### src/rtl/uart_tx_engine.sv
// uart_tx_engine
//   Transmit stage that drains the TX FIFO. When enabled and the FIFO is
//   non-empty it pops one byte and sends it as an asynchronous frame:
//   start bit, DATA_BITS data bits LSB first, optional parity bit and
//   STOP_BITS stop bits. Each bit lasts CLKS_PER_BIT clocks.
//
// Ports
//   clk         system clock, all logic on posedge
//   rst         synchronous active-high reset
//   enable      permits starting a new frame (sampled only in IDLE)
//   fifo_empty  FIFO empty flag
//   fifo_dout   FIFO read data, low DATA_BITS bits used
//   fifo_rd     one-cycle pop strobe, once per frame
//   tx          serial line, idles high
//   busy        high from the pop cycle through the last stop-bit cycle
//
// Handshake: the FIFO is popped with a single fifo_rd pulse in POP. The
// engine treats fifo_dout as valid from the following cycle and captures it
// at the end of LOAD; fifo_empty is only consulted in IDLE.
module uart_tx_engine #(
  parameter int CLKS_PER_BIT = 16,
  parameter int DATA_BITS    = 8,
  parameter int PARITY_EN    = 0,
  parameter int PARITY_ODD   = 0,
  parameter int STOP_BITS    = 1
) (
  input  logic       clk,
  input  logic       rst,
  input  logic       enable,
  input  logic       fifo_empty,
  input  logic [7:0] fifo_dout,
  output logic       fifo_rd,
  output logic       tx,
  output logic       busy
);

  localparam int BAUD_W = (CLKS_PER_BIT > 1) ? $clog2(CLKS_PER_BIT) : 1;
  localparam logic [BAUD_W-1:0] BAUD_LAST = BAUD_W'(CLKS_PER_BIT - 1);
  localparam logic [3:0] DATA_LAST = 4'(DATA_BITS - 1);
  localparam logic [3:0] STOP_LAST = 4'(STOP_BITS - 1);
  localparam logic       ODD       = (PARITY_ODD != 0);
  localparam logic       PAR_ON    = (PARITY_EN != 0);

  typedef enum logic [2:0] {
    S_IDLE,
    S_POP,
    S_LOAD,
    S_START,
    S_DATA,
    S_PARITY,
    S_STOP
  } state_t;

  state_t                 state;
  state_t                 state_next;
  logic [BAUD_W-1:0]      baud_cnt;
  logic [3:0]             bit_cnt;
  logic [DATA_BITS-1:0]   shift;
  logic                   parity_acc;
  logic                   baud_tick;
  logic                   timed;

  assign baud_tick = (baud_cnt == BAUD_LAST);
  // Only the line-driving states run the baud counter.
  assign timed = (state == S_START) || (state == S_DATA) ||
                 (state == S_PARITY) || (state == S_STOP);

  always_comb begin
    state_next = state;
    tx         = 1'b1;
    busy       = 1'b1;
    fifo_rd    = 1'b0;
    case (state)
      S_IDLE: begin
        busy = 1'b0;
        if (enable && !fifo_empty) state_next = S_POP;
      end
      S_POP: begin
        fifo_rd    = 1'b1;
        state_next = S_LOAD;
      end
      S_LOAD: begin
        state_next = S_START;
      end
      S_START: begin
        tx = 1'b0;
        if (baud_tick) state_next = S_DATA;
      end
      S_DATA: begin
        tx = shift[0];
        if (baud_tick && (bit_cnt == DATA_LAST))
          state_next = PAR_ON ? S_PARITY : S_STOP;
      end
      S_PARITY: begin
        tx = parity_acc ^ ODD;
        if (baud_tick) state_next = S_STOP;
      end
      S_STOP: begin
        if (baud_tick && (bit_cnt == STOP_LAST)) state_next = S_IDLE;
      end
      default: begin
        state_next = S_IDLE;
      end
    endcase
  end

  always_ff @(posedge clk) begin
    if (rst) begin
      state      <= S_IDLE;
      baud_cnt   <= '0;
      bit_cnt    <= '0;
      shift      <= '0;
      parity_acc <= 1'b0;
    end else begin
      state <= state_next;

      // Counters restart on every state entry; bit_cnt counts data bits in
      // DATA and stop bits in STOP.
      if (state_next != state) begin
        baud_cnt <= '0;
        bit_cnt  <= '0;
      end else if (!timed) begin
        baud_cnt <= '0;
      end else if (baud_tick) begin
        baud_cnt <= '0;
        bit_cnt  <= bit_cnt + 4'd1;
      end else begin
        baud_cnt <= baud_cnt + 1'b1;
      end

      if (state == S_LOAD) begin
        shift      <= fifo_dout[DATA_BITS-1:0];
        parity_acc <= 1'b0;
      end else if ((state == S_DATA) && baud_tick) begin
        shift      <= shift >> 1;
        parity_acc <= parity_acc ^ shift[0];
      end
    end
  end

endmodule

### config.mk
export PLATFORM = asap7
export DESIGN_NAME = uart_tx_engine
export DESIGN_NICKNAME = d
export VERILOG_FILES = /design/src/rtl/uart_tx_engine.sv
export SDC_FILE = /design/constraint.sdc
export NUM_CORES = 1
export LEC_CHECK = 0
export BUFFER_PORTS_ARGS = -buffer_cell BUFx2_ASAP7_75t_R
export CAP_MARGIN = 25
export CORE_ASPECT_RATIO = 0.7
export CORE_MARGIN = 2.5
export CORE_UTILIZATION = 57
export CORNER = TC
export CTS_CLUSTER_SIZE = 24
export DETAILED_ROUTE_END_ITERATION = 16
export PLACE_DENSITY_LB_ADDON = 0.15
export SLEW_MARGIN = 10
export SYNTH_ARGS = -nofsm -noshare
export SYNTH_HDL_FRONTEND = slang
export SYNTH_SLANG_ARGS = --single-unit
### constraint.sdc
# times in ps, capacitances in fF
create_clock -name clk -period 355 [get_ports clk]
set_input_delay 53.25 -clock clk [delete_from_list [all_inputs] [get_ports clk]]
set_output_delay 53.25 -clock clk [all_outputs]
set_load 2 [all_outputs]
## After elaboration in Yosys (flattened, before gate mapping)

Cells that the tools add are included.

- Register bits after elaboration: 20
- Input port bits: 12

- $add $sub $neg: 2
- Equal/unequal tests: 9
- Mux-type cells: 11
- Bitwise logic cells: 2
- Reduce and logical (&&, ||, !) cells: 15

Operator list:

| kind | number |
|---|---|
| case mux 3 bit (7 select lines) | 1 |
| two-way mux 8 bit | 2 |
| two-way mux 3 bit | 5 |
| equality test 3 bit, second input constant | 3 |
| adder 4 x 1 -> 4 bit, second input constant | 2 |
| equality test 3 x 2 -> 1 bit, second input constant | 2 |
| equality test 4 x 3 -> 1 bit, second input constant | 1 |
| equality test 4 bit, second input constant | 1 |
| logical AND 1 bit | 4 |
| zero test 4 bit | 1 |
| OR reduction 2 bit | 2 |
| OR reduction 4 bit | 1 |
| equality test 3 x 1 -> 1 bit, second input constant | 1 |
| zero test 3 bit | 1 |
| logical OR 1 bit | 3 |
| != test 3 bit | 1 |
| case mux 1 bit (3 select lines) | 1 |
| two-way mux 1 bit | 2 |
| AND reduction 2 bit | 1 |
| nonzero test 2 bit | 1 |
| zero test 1 bit | 1 |
| NOT 1 bit | 1 |
| XOR 1 bit | 1 |

## Longest topological paths before layout

Gate-level depths: netlist of the first run.

- Word-level depth: 6
- Mapped depth: 7
- Depth with buffers taken out: 5

## Worst setup path after synthesis of the first run

No wires, ideal clock.

- Kind: register to register
- Start: reg baud_cnt[0]
- End: reg bit_cnt[3]
- Arrival time: 256.4 ps
- Setup slack: 78.4 ps
- Stages on the path, launching flop included: 7
- Path through: DFFHQNx1 OR4x1 BUFx6f OR4x1 OR3x1 XNOR2x1 AND3x2

- Word-level cells in the longest chain between the ends: 6
- Elaborated cells between the ends (all ways): 11

RTL lines:

| item | line | RTL |
|---|---|---|
| start: declaration | 56 | `logic [BAUD_W-1:0] baud_cnt;` |
| start signal: assignment | 128 | `baud_cnt <= baud_cnt + 1'b1;` |
| equality test 4 bit (*) | 63 | `assign baud_tick = (baud_cnt == BAUD_LAST);` |
| logical AND 1 bit (on tied branches) | 99, 91 |  |
| two-way mux 3 bit (on tied branches) | 99, 91 |  |
| case mux 3 bit (7 select lines) | 73 | `case (state)` |
| != test 3 bit | 119 | `if (state_next != state) begin` |
| OR reduction 2 bit (no source line) | -- |  |
| end signal: assignment | 126 | `bit_cnt <= bit_cnt + 4'd1;` |
| end: declaration | 57 | `logic [3:0] bit_cnt;` |

Mark *: on every way between the ends. The rest lies on a longest branch, timed or not.
A chain may end at the register's enable or synchronous reset.

## Worst setup path after layout of the first run

- Start: reg state[2]
- End: out tx

- Word-level cells in the longest chain between the ends: 2
- Elaborated cells between the ends (all ways): 4

RTL lines:

| item | line | RTL |
|---|---|---|
| start: declaration | 54 | `state_t state;` |
| start signal: assignment | 115 | `state <= state_next;` |
| equality test 3 bit or equality test 3 x 2 -> 1 bit (tied branches) | 73 |  |
| case mux 1 bit (3 select lines) (*) | 73 |  |
| end: declaration | 33 | `output logic tx,` |

Marked as above.

==> results.ini, run 1 <==
[clock_tree]
ctsResizeCount = 0
cts_tree = done
cts_max_path_buffers = 2
cts.sinks = 20
hold_buffers = 0
postCtsSetupRepairBufs = 0
cts-root-buf = BUFx2
cts_buffers = 3
clock_latency_ps = 47
path_clk_slew_ps = 34
htreeDepth = 1

[critical_path]
max_stage_delay_ps = 103
critical_path_class = flip-flop to output port
worstPathRequired_ps = 302
path_cells = INVx1 -> OR3x1 -> OA21x2 -> BUFx2
critPathBufInv = 2
worst_ep_arrival_time_ps = 263
crit_cells = 4
cp_top_family = flip-flops
cp_slowest_cell = DFFHQNx1
reg2reg_depth = 5
end_kind = output port
start_kind = flip-flop
cp_max_fo = 13

[yosys]
yosys.area_share.simple_pct = 28.4
ys_seq_elements = 20
syn_inst = 126
synth_comb_area_leader = simple AND/OR/NAND/NOR gates
synthTopCellsByCount = DFFHQNx1 (20), AND2x2 (16), OA21x2 (15)
synth-compound-area-share_pct = 24.8
synthDominantCellAreaShare_pct = 35.0
async_flop_share_pct = 0
syn_area_um2 = 16.7
avgSynthCellArea_um2 = 0.132
yosys_most_used_dff = DFFHQNx1
synthAdderAreaFrac_pct = 0
synth_cell_types = 25
ys_top_cells_by_area = DFFHQNx1 (35%), OA21x2 (9.2%), AND2x2 (8.4%)
yosysMostFrequentCell = DFFHQNx1
ys_warn_count = 1
synth_fp_nets = 138
synthXorXnorAreaFrac_pct = 5.86
seq_area_frac_synth_pct = 35.0
yosys.area.top_type = DFFHQNx1

[placement]
place_worst_setup_slack_ps = 60.3
dpl_cell_area_um2 = 18.1
gp_congestion = 0.495
place_hpwl_um = 227
dp_cells = 166
portBuffers = 14

[detailed_routing]
drtIter0Drc = 34
viasPerCell = 6.47
routedWlPerCell_um = 1.68
vias = 1100
ant_nets = 0
first_pass_iters = 2
drcViolationCount = 0
routed_wl_um = 286

[sta]
worst_pin_slew_ps = 132
maxSlewHeadroom_pct = 58.8
finalCriticalPeriod_ps = 316
clock_skew_ps = 4.77
rsz0062_at_grt = false
drv_slew = 0
setup_tns_ps = 0
hold_viol_final = 0
timing.final.crit_share_pct = 89.2
fin_ws_ps = 38.5
fmax_ghz = 3.16
finalSetupViolations = 0

[grt]
grt.total_usage_pct = 3.36
grt_start_max_net_pins = 17
grt_first_pass_wirelength_um = 478
grt_pass1_vias = 1038
grt_overflow = 0

[hold_path]
hold_path_class = input port to flip-flop
min_delay_path_depth = 2

[power_and_ir_drop]
leakage_nw = 16.9
ir_drop_mv = 2.04
finalPower_w = 0.000129
power.density_nw_per_um2 = 7020

[die]
start_util_pct = 60.1
row_count = 16
coreArea_um2 = 27.8
die_y_um = 9.53
die-area_um2 = 109
die_w_um = 11.5
ios = 15

[layout]
nFillCells = 158
synthToLayoutAreaGrowth_pct = 10.7
design_area_um2 = 18.5
layoutNonFillerInstCount = 170
nNetsFinal = 151
n_antenna_cell = 0
drive_gt1_share_pct = 44.2

[run_status]
status = completed

[flow_run]
max-cap-violations = 0

## worst reg2reg max path: cells and delay by family (launching register included)
family                    cells  stage delay (ps)
and+or+nand+nor               4              199
DFF                           1               74
xor gates and xnor gates      1               15
## final timing paths
kind,startpoint,endpoint,slack (ps)
worst max-delay path,state[2],tx,39
worst min-delay path,rst,shift[7],13
worst max register to register,baud_cnt[0],bit_cnt[3],55
worst min register to register,shift[7],shift[7],63
## cell usage in the layout, fill, tap and decap left out
cell type  count
DFFHQNx1      20
BUFx2         17
AND2x2        16
OA21x2        15
INVx1          9
NOR2x1         7
AOI211x1       7
AND3x1         6
NAND2x1        6
OR3x1          5
AND4x1         5
XOR2x2         4
AO21x1         3
OR4x1          3
OA22x2         3
NOR3x1         2
OAI21x1        2
OA31x2         1
XNOR2x1        1
AND3x2         1
AOI21x1        1
XNOR2x2        1
OA211x2        1
BUFx4f         1
BUFx3          1
## through the flow
stage	hold WS [ps]	util [%]
2_1_floorplan	48.0	-
3_3_place_gp	64.3	65.3
3_5_place_dp	64.4	65.3
4_1_cts	12.6	66.5
5_1_grt	10.6	66.5
6_report	13.4	66.5
## layer usage
layer  GRT usage, %  up-vias  wire length [um]
M6                0        0                 0
M1                -      458                 -
M5            0.501        0                 5
M7                0        -                 0
M4             2.15        9                31
M3             6.01       56               128
M2             7.67      577               121
## registers in the layout, indices dropped and copies added (netlist names)
register,cells
bit_cnt,4
parity_acc,1
state,3
baud_cnt,4
shift,8
## final cells by class
class                   count  area [um2]  area share (%)
multi-input cells          90        9.86            53.4
inverters                   9       0.394            2.13
well taps                  32       0.933            5.06
repair buffers             15        1.11            6.00
flip-flops and latches     20        5.83            31.6
clock buffers               4       0.335            1.82
## cells by family (layout without fill, tap and decap cells)
logic type	after synthesis	in the layout
buffers and inverters	16	28
and+or+nand+nor	51	51
AOI/OAI and AO/OA	33	33
DFF	20	20
xor gates and xnor gates	6	6
## where the power goes
group	total (W)	switching (W)	internal [W]	leakage (nW)
Clock	0.0000348	0.0000209	0.0000139	0.341
Sequential	0.0000716	0.00000233	0.0000693	4.40
Combinational	0.0000231	0.0000113	0.0000118	12.1
(Power assumes the default switching activity.)
==> run 2: changes to the inputs <==
ABC_AREA = 1   (was not set)
CORE_UTILIZATION = 58   (was 57)
==> run 2 against run 1 <==
Effect of this change: combinational power increased by 54%; global-route usage hardly changed; wire length is 9.1% higher; maximum frequency shrank 6.5%; first-iteration DRC count fell by 44%; via count is 12% higher; largest cell class unchanged; highest routed layer unchanged.
==> results.ini, run 2 <==
[run_status]
status = completed

[yosys]
syn_area_um2 = 18.5  ; +11%
yosys.area.top_type = DFFHQNx1
syn_inst = 142  ; +13%
ys_warn_count = 1  ; unchanged
ys_top_cells_by_area = DFFHQNx1 (31%), NAND2x1 (7.1%), NOR2x1 (7.1%)
ys_seq_elements = 20  ; unchanged
synthDominantCellAreaShare_pct = 31.4  ; -3.5 points
synth_cell_types = 29  ; +16%
yosys_most_used_dff = DFFHQNx1
yosysMostFrequentCell = DFFHQNx1
avgSynthCellArea_um2 = 0.131  ; -1.3%
async_flop_share_pct = 0  ; unchanged
synth_fp_nets = 154  ; +12%
seq_area_frac_synth_pct = 31.4  ; -3.5 points
synthTopCellsByCount = DFFHQNx1 (20), INVx1 (15), NAND2x1 (15), NOR2x1 (15)

[sta]
maxSlewHeadroom_pct = 64.2  ; +5.4 points
drv_slew = 0  ; unchanged
timing.final.crit_share_pct = 95.3  ; +6.2 points
finalSetupViolations = 0  ; unchanged
hold_slack_ps = 21.8  ; +8.45 ps
fmax_ghz = 2.96  ; -6.5%
setup_tns_ps = 0  ; unchanged
worst_pin_slew_ps = 115  ; -17.3 ps
finalCriticalPeriod_ps = 338  ; +21.9 ps
rsz0062_at_grt = false
clock_skew_ps = 4.54  ; -0.237 ps
hold_viol_final = 0  ; unchanged

[critical_path]
critical_path_class = flip-flop to output port
r2r_slack_ps = 31  ; -24 ps
worstPathRequired_ps = 302  ; about the same
cp_slowest_cell = DFFHQNx1
end_kind = output port
r2r_start = state[2]
reg2reg_depth = 8  ; +3
start_kind = flip-flop
max_stage_delay_ps = 106  ; +3 ps
worst_ep_arrival_time_ps = 285  ; +22 ps
crit-reg2reg-capture = bit_cnt[0]
cp_max_fo = 9  ; -4
path_cells = INVx8 -> NAND3x1 -> NOR2x1 -> AO221x1 -> BUFx2

[grt]
use_m3_pct = 4.91  ; -1.1 points
grt_start_max_net_pins = 13  ; -4
use_m2_pct = 8.70  ; +1.0 points
grt_pass1_vias = 1117  ; +7.6%
m4_usage_pct = 2.01  ; -0.15 points
grt_overflow = 0  ; unchanged
grt.busiest_layer = M2
grt_first_pass_wirelength_um = 507  ; +6.1%
grt.total_usage_pct = 3.36  ; about the same

[layout]
layout_commonest_cell = DFFHQNx1
reg.largest.list = shift (8), baud_cnt (4), bit_cnt (4)
largest_reg_flops = 8  ; unchanged
synthToLayoutAreaGrowth_pct = 9.43
n_antenna_cell = 0  ; unchanged
nNetsFinal = 169  ; +12%
regMostFlops = shift
drive_gt1_share_pct = 28.8  ; -15 points
mostFrequentLayoutCells = DFFHQNx1 (20), BUFx2 (17), NAND2x1 (15), INVx1 (15), NOR2x1 (15)

[detailed_routing]
vias = 1233  ; +12%
ant_nets = 0  ; unchanged
viasPerCell = 6.56  ; +1.4%
routed_wl_um = 312  ; +9.1%
routedWlPerCell_um = 1.66  ; -1.4%
first_pass_iters = 3  ; +1
drtIter0Drc = 19  ; -44%
drcViolationCount = 0  ; unchanged

[clock_tree]
cts-root-buf = BUFx2
cts.sinks = 20  ; unchanged
postCtsSetupRepairBufs = 0  ; unchanged
ctsResizeCount = 0  ; unchanged
cts_tree = done
hold_buffers = 0  ; unchanged
cts_buffers = 3  ; unchanged
clock_latency_ps = 49  ; about the same
htreeDepth = 1  ; unchanged
cts_max_path_buffers = 2  ; unchanged
path_clk_slew_ps = 38  ; +4 ps

[power_and_ir_drop]
finalPower_w = 0.000145  ; +12%
leakage_nw = 17.5  ; +3.6%
ir_drop_mv = 1.74  ; -15%
power.density_nw_per_um2 = 7130  ; +1.7%

[die]
die_y_um = 9.73  ; +2.2%
start_util_pct = 64.1  ; +4.0 points
coreArea_um2 = 28.9  ; +4.2%
ios = 15  ; unchanged
row_count = 16  ; unchanged
die-area_um2 = 114  ; +4.8%
die_w_um = 11.8  ; +2.6%

[hold_path]
whs_endpoint = shift[5]
hold_path_class = input port to flip-flop
min-delay-start = fifo_dout[5]
min_delay_path_depth = 3  ; +1

[flow_run]
max-cap-violations = 0  ; unchanged

[placement]
place_hpwl_um = 256  ; +13%
portBuffers = 14  ; unchanged
gp_congestion = 0.516  ; +4.4%

==> run 2: cell types whose count changed after synthesis, sizes merged, moves of 4 or more <==
cell    change
AOI211      -7
NAND2      +12
NOR3        +6
AOI21       +6
AO21        +5
OA21       -10
AND2       -12
NOR2       +11
INV        +10
AND4        -4
==> run 2: routing by layer <==
layer  wire, um  part of all wire [%]
M7            0                     0
M4           35                    11
M6            0                     0
M5           12                   3.8
M3          117                    38
M2          146                    47
==> run 2: cells by family after synthesis <==
kind of cell | Yosys count | share of synthesized area [%]
compound gates | 34 | 21.6
flops | 20 | 31.4
simple gates | 59 | 33.8
buf+inv | 24 | 8.81
xor+xnor | 5 | 4.32
==> run 2: worst max-delay path by stage <==
stage | from | end | slack, ps | cells after the start
after floorplan | baud_cnt[0] | bit_cnt[0] | 83 | 8
after global placement | state[2] | bit_cnt[0] | 44 | 8
after detailed placement | state[2] | baud_cnt[2] | 40 | 8
after CTS | state[2] | tx | 19 | 5
after global routing | state[2] | tx | 8 | 5
final | state[2] | tx | 17 | 5
==> run 2: cell type report <==
class | instances | area (um2)
clock buffer | 3 | 0.219
clock inverter | 1 | 0.0729
fill | 171 | 8.63
inverter | 19 | 1.05
multi-input combinational | 98 | 11.1
sequential | 20 | 5.83
tap | 32 | 0.933
timing repair buffer | 15 | 1.11
==> run 2: worst max-delay path, delay by kind of cell (launching register included) <==
| kind | cells | cell delay, ps |
|---|---|---|
| simple gates | 2 | 51 |
| compound gates | 1 | 35 |
| buf+inv | 2 | 42 |
| flops | 1 | 106 |
==> run 2: where the power goes <==
group | leakage [nW] | internal [W] | total (W) | switching (W)
Sequential | 4.41 | 0.0000723 | 0.0000774 | 0.00000510
Clock | 0.281 | 0.00000996 | 0.0000317 | 0.0000217
Combinational | 12.8 | 0.0000152 | 0.0000356 | 0.0000205
Total | 17.5 | 0.0000975 | 0.000145 | 0.0000473
==> run 2: per-stage QoR <==
stage               setup slack (ps)  area [um2]  utilization, %  cells
CTS                             18.7        20.3            70.2    188
global placement                44.0        20.0            69.2    184
floorplan                       83.1        18.5               -    142
detailed placement              39.6        20.0            69.2    184
global route                    8.09        20.3            70.2    188
finish                          16.7        20.3            70.2    188
==> run 3: changes to the inputs <==
--- a/config.mk
+++ b/config.mk
@@ -11,5 +11,5 @@
 export CORE_ASPECT_RATIO = 0.7
 export CORE_MARGIN = 2.5
-export CORE_UTILIZATION = 58
+export CORE_UTILIZATION = 63
 export CORNER = TC
 export CTS_CLUSTER_SIZE = 24
==> constraint.sdc (replaced) <==
# times in ps, capacitances in fF
create_clock -name clk -period 410 [get_ports clk]
set_input_delay 82 -clock clk [delete_from_list [all_inputs] [get_ports clk]]
set_output_delay 82 -clock clk [all_outputs]
set_load 2 [all_outputs]
==> run 3 against run 2 <==
Effect of this change: clock power fell by 22%; combinational power down 14%; worst setup slack gained 31 ps; largest cell class unchanged; highest routed layer unchanged; utilization grew 2.4 points; critical path depth unchanged; power is 15% lower; sequential cell count is the same; sequential share of layout area grew 0.23 points; cell area fell by 0.79%.
==> results.ini, run 3 (synthesis results as in run 2) <==
[clock_tree]
cts.sinks = 20  ; unchanged
clock_latency_ps = 47  ; -2 ps
ctsResizeCount = 0  ; unchanged
cts_buffers = 3  ; unchanged
cts_max_path_buffers = 2  ; unchanged
path_clk_slew_ps = 34  ; -3 ps
hold_buffers = 0  ; unchanged
cts-root-buf = BUFx2
cts_tree = done
postCtsSetupRepairBufs = 0  ; unchanged
htreeDepth = 1  ; unchanged

[sta]
worst_pin_slew_ps = 116  ; +1.30 ps
rsz0062_at_grt = false
hold_viol_final = 0  ; unchanged
fmax_ghz = 2.76
maxSlewHeadroom_pct = 63.7  ; -0.40 points
clock_skew_ps = 4.68  ; +0.147 ps
timing.final.crit_share_pct = 88.4
drv_slew = 0  ; unchanged
finalSetupViolations = 0  ; unchanged
fin_ws_ps = 47.7  ; +31.0 ps
finalCriticalPeriod_ps = 362
setup_tns_ps = 0  ; unchanged

[critical_path]
path_cells = INVx8 -> NAND3x1 -> NOR2x1 -> AO221x1 -> BUFx2
start_kind = flip-flop
critical_path_class = flip-flop to output port
worst_ep_arrival_time_ps = 280  ; -5 ps
worstPathRequired_ps = 328  ; +26 ps
max_stage_delay_ps = 103  ; -2 ps
cp_slowest_cell = DFFHQNx1
cp_max_fo = 9  ; unchanged
end_kind = output port

[placement]
portBuffers = 14  ; unchanged
place_worst_setup_slack_ps = 84.1  ; +44.4 ps
gp_congestion = 0.494  ; -4.3%
place_hpwl_um = 245  ; -4.2%
dp_cells = 183  ; -0.54%

[layout]
mostFrequentLayoutCells = DFFHQNx1 (20), BUFx2 (17), NAND2x1 (15), INVx1 (15), NOR2x1 (15)
regMostFlops = shift
nNetsFinal = 168  ; -0.59%
reg.largest.list = shift (8), baud_cnt (4), bit_cnt (4)
n_antenna_cell = 0  ; unchanged
drive_gt1_share_pct = 27.9  ; -0.92 points
synthToLayoutAreaGrowth_pct = 8.57
layoutNonFillerInstCount = 186  ; -1.1%
layout_commonest_cell = DFFHQNx1
largest_reg_flops = 8  ; unchanged

[power_and_ir_drop]
ir_drop_mv = 1.47  ; -15%
leakage_nw = 17.2  ; -1.4%
power.density_nw_per_um2 = 6080  ; -15%

[hold_path]
hold_path_class = input port to flip-flop

[die]
row_count = 16  ; unchanged
die-area_um2 = 110  ; -4.3%
die_w_um = 11.5  ; -2.3%
die_y_um = 9.54  ; -2.0%
start_util_pct = 66.8  ; +2.7 points
ios = 15  ; unchanged
coreArea_um2 = 27.8  ; -4.0%

[detailed_routing]
drtIter0Drc = 33  ; +14
viasPerCell = 6.44  ; -1.9%
ant_nets = 0  ; unchanged
first_pass_iters = 3  ; unchanged
wl_m3_um = 124  ; +6.0%
vias = 1197  ; -2.9%
drcViolationCount = 0  ; unchanged
drt-m2-wl_um = 139  ; -4.8%
routedWlPerCell_um = 1.66  ; +0.10%
wl_m4_um = 36  ; +2.9%
routed_wl_um = 309  ; -0.96%

[run_status]
status = completed

[grt]
grt_start_max_net_pins = 14  ; +1
grt.total_usage_pct = 3.60  ; +0.24 points
grt_first_pass_wirelength_um = 513  ; +1.2%
grt_overflow = 0  ; unchanged
grt_pass1_vias = 1105  ; -1.1%

[flow_run]
max-cap-violations = 0  ; unchanged

-- run 3: per-stage QoR --
stage,power [W],cell area [um2],util [%],hold slack [ps]
after global routing,0.000127,20.1,72.5,50.4
after floorplan,0.0000966,18.5,-,57.6
after global placement,0.0000997,19.9,71.7,60.6
after detailed placement,0.000100,19.9,71.7,61.2
after CTS,0.000123,20.1,72.5,51.6
final,0.000122,20.1,72.5,52.8
-- run 3: per-layer routing --
layer | part of all wire (%) | GRT usage (%) | up-vias
M6 | 0 | 0 | 0
M4 | 12 | 2.51 | 10
M2 | 45 | 8.55 | 626
M7 | 0 | 0 | -
M1 | - | - | 498
M5 | 2.9 | 0.963 | 0
M3 | 40 | 5.61 | 63
-- run 3: path summary, 6_finish.rpt --
path	startpoint	endpoint	slack, ps	cells past startpoint
worst max-delay path	state[2]	tx	48	5
worst min-delay path	fifo_dout[5]	shift[5]	53	3
worst max register to register	state[1]	shift[6]	77	5
worst min register to register	shift[1]	shift[1]	60	1
-- run 3: area by class of cell --
type	instances	area, um2
clock buffer	3	0.219
fill	140	7.63
inverter	19	1.05
multi-input combinational	98	11.1
sequential	20	5.83
tap	32	0.933
timing repair buffer	14	1.02
-- run 3: power by group --
part	switching, W	internal (W)	total [W]
combinational	0.0000178	0.0000128	0.0000306
clock	0.0000170	0.00000767	0.0000247
sequential	0.00000445	0.0000627	0.0000671
total	0.0000392	0.0000831	0.000122
-- run 3: critical path, delay by kind of cell (launching register included) --
| family | cells | cell delay [ps] |
|---|---|---|
| and+or+nand+nor | 2 | 50 |
| DFF | 1 | 103 |
| buffers and inverters | 2 | 42 |
| AOI/OAI and AO/OA | 1 | 34 |
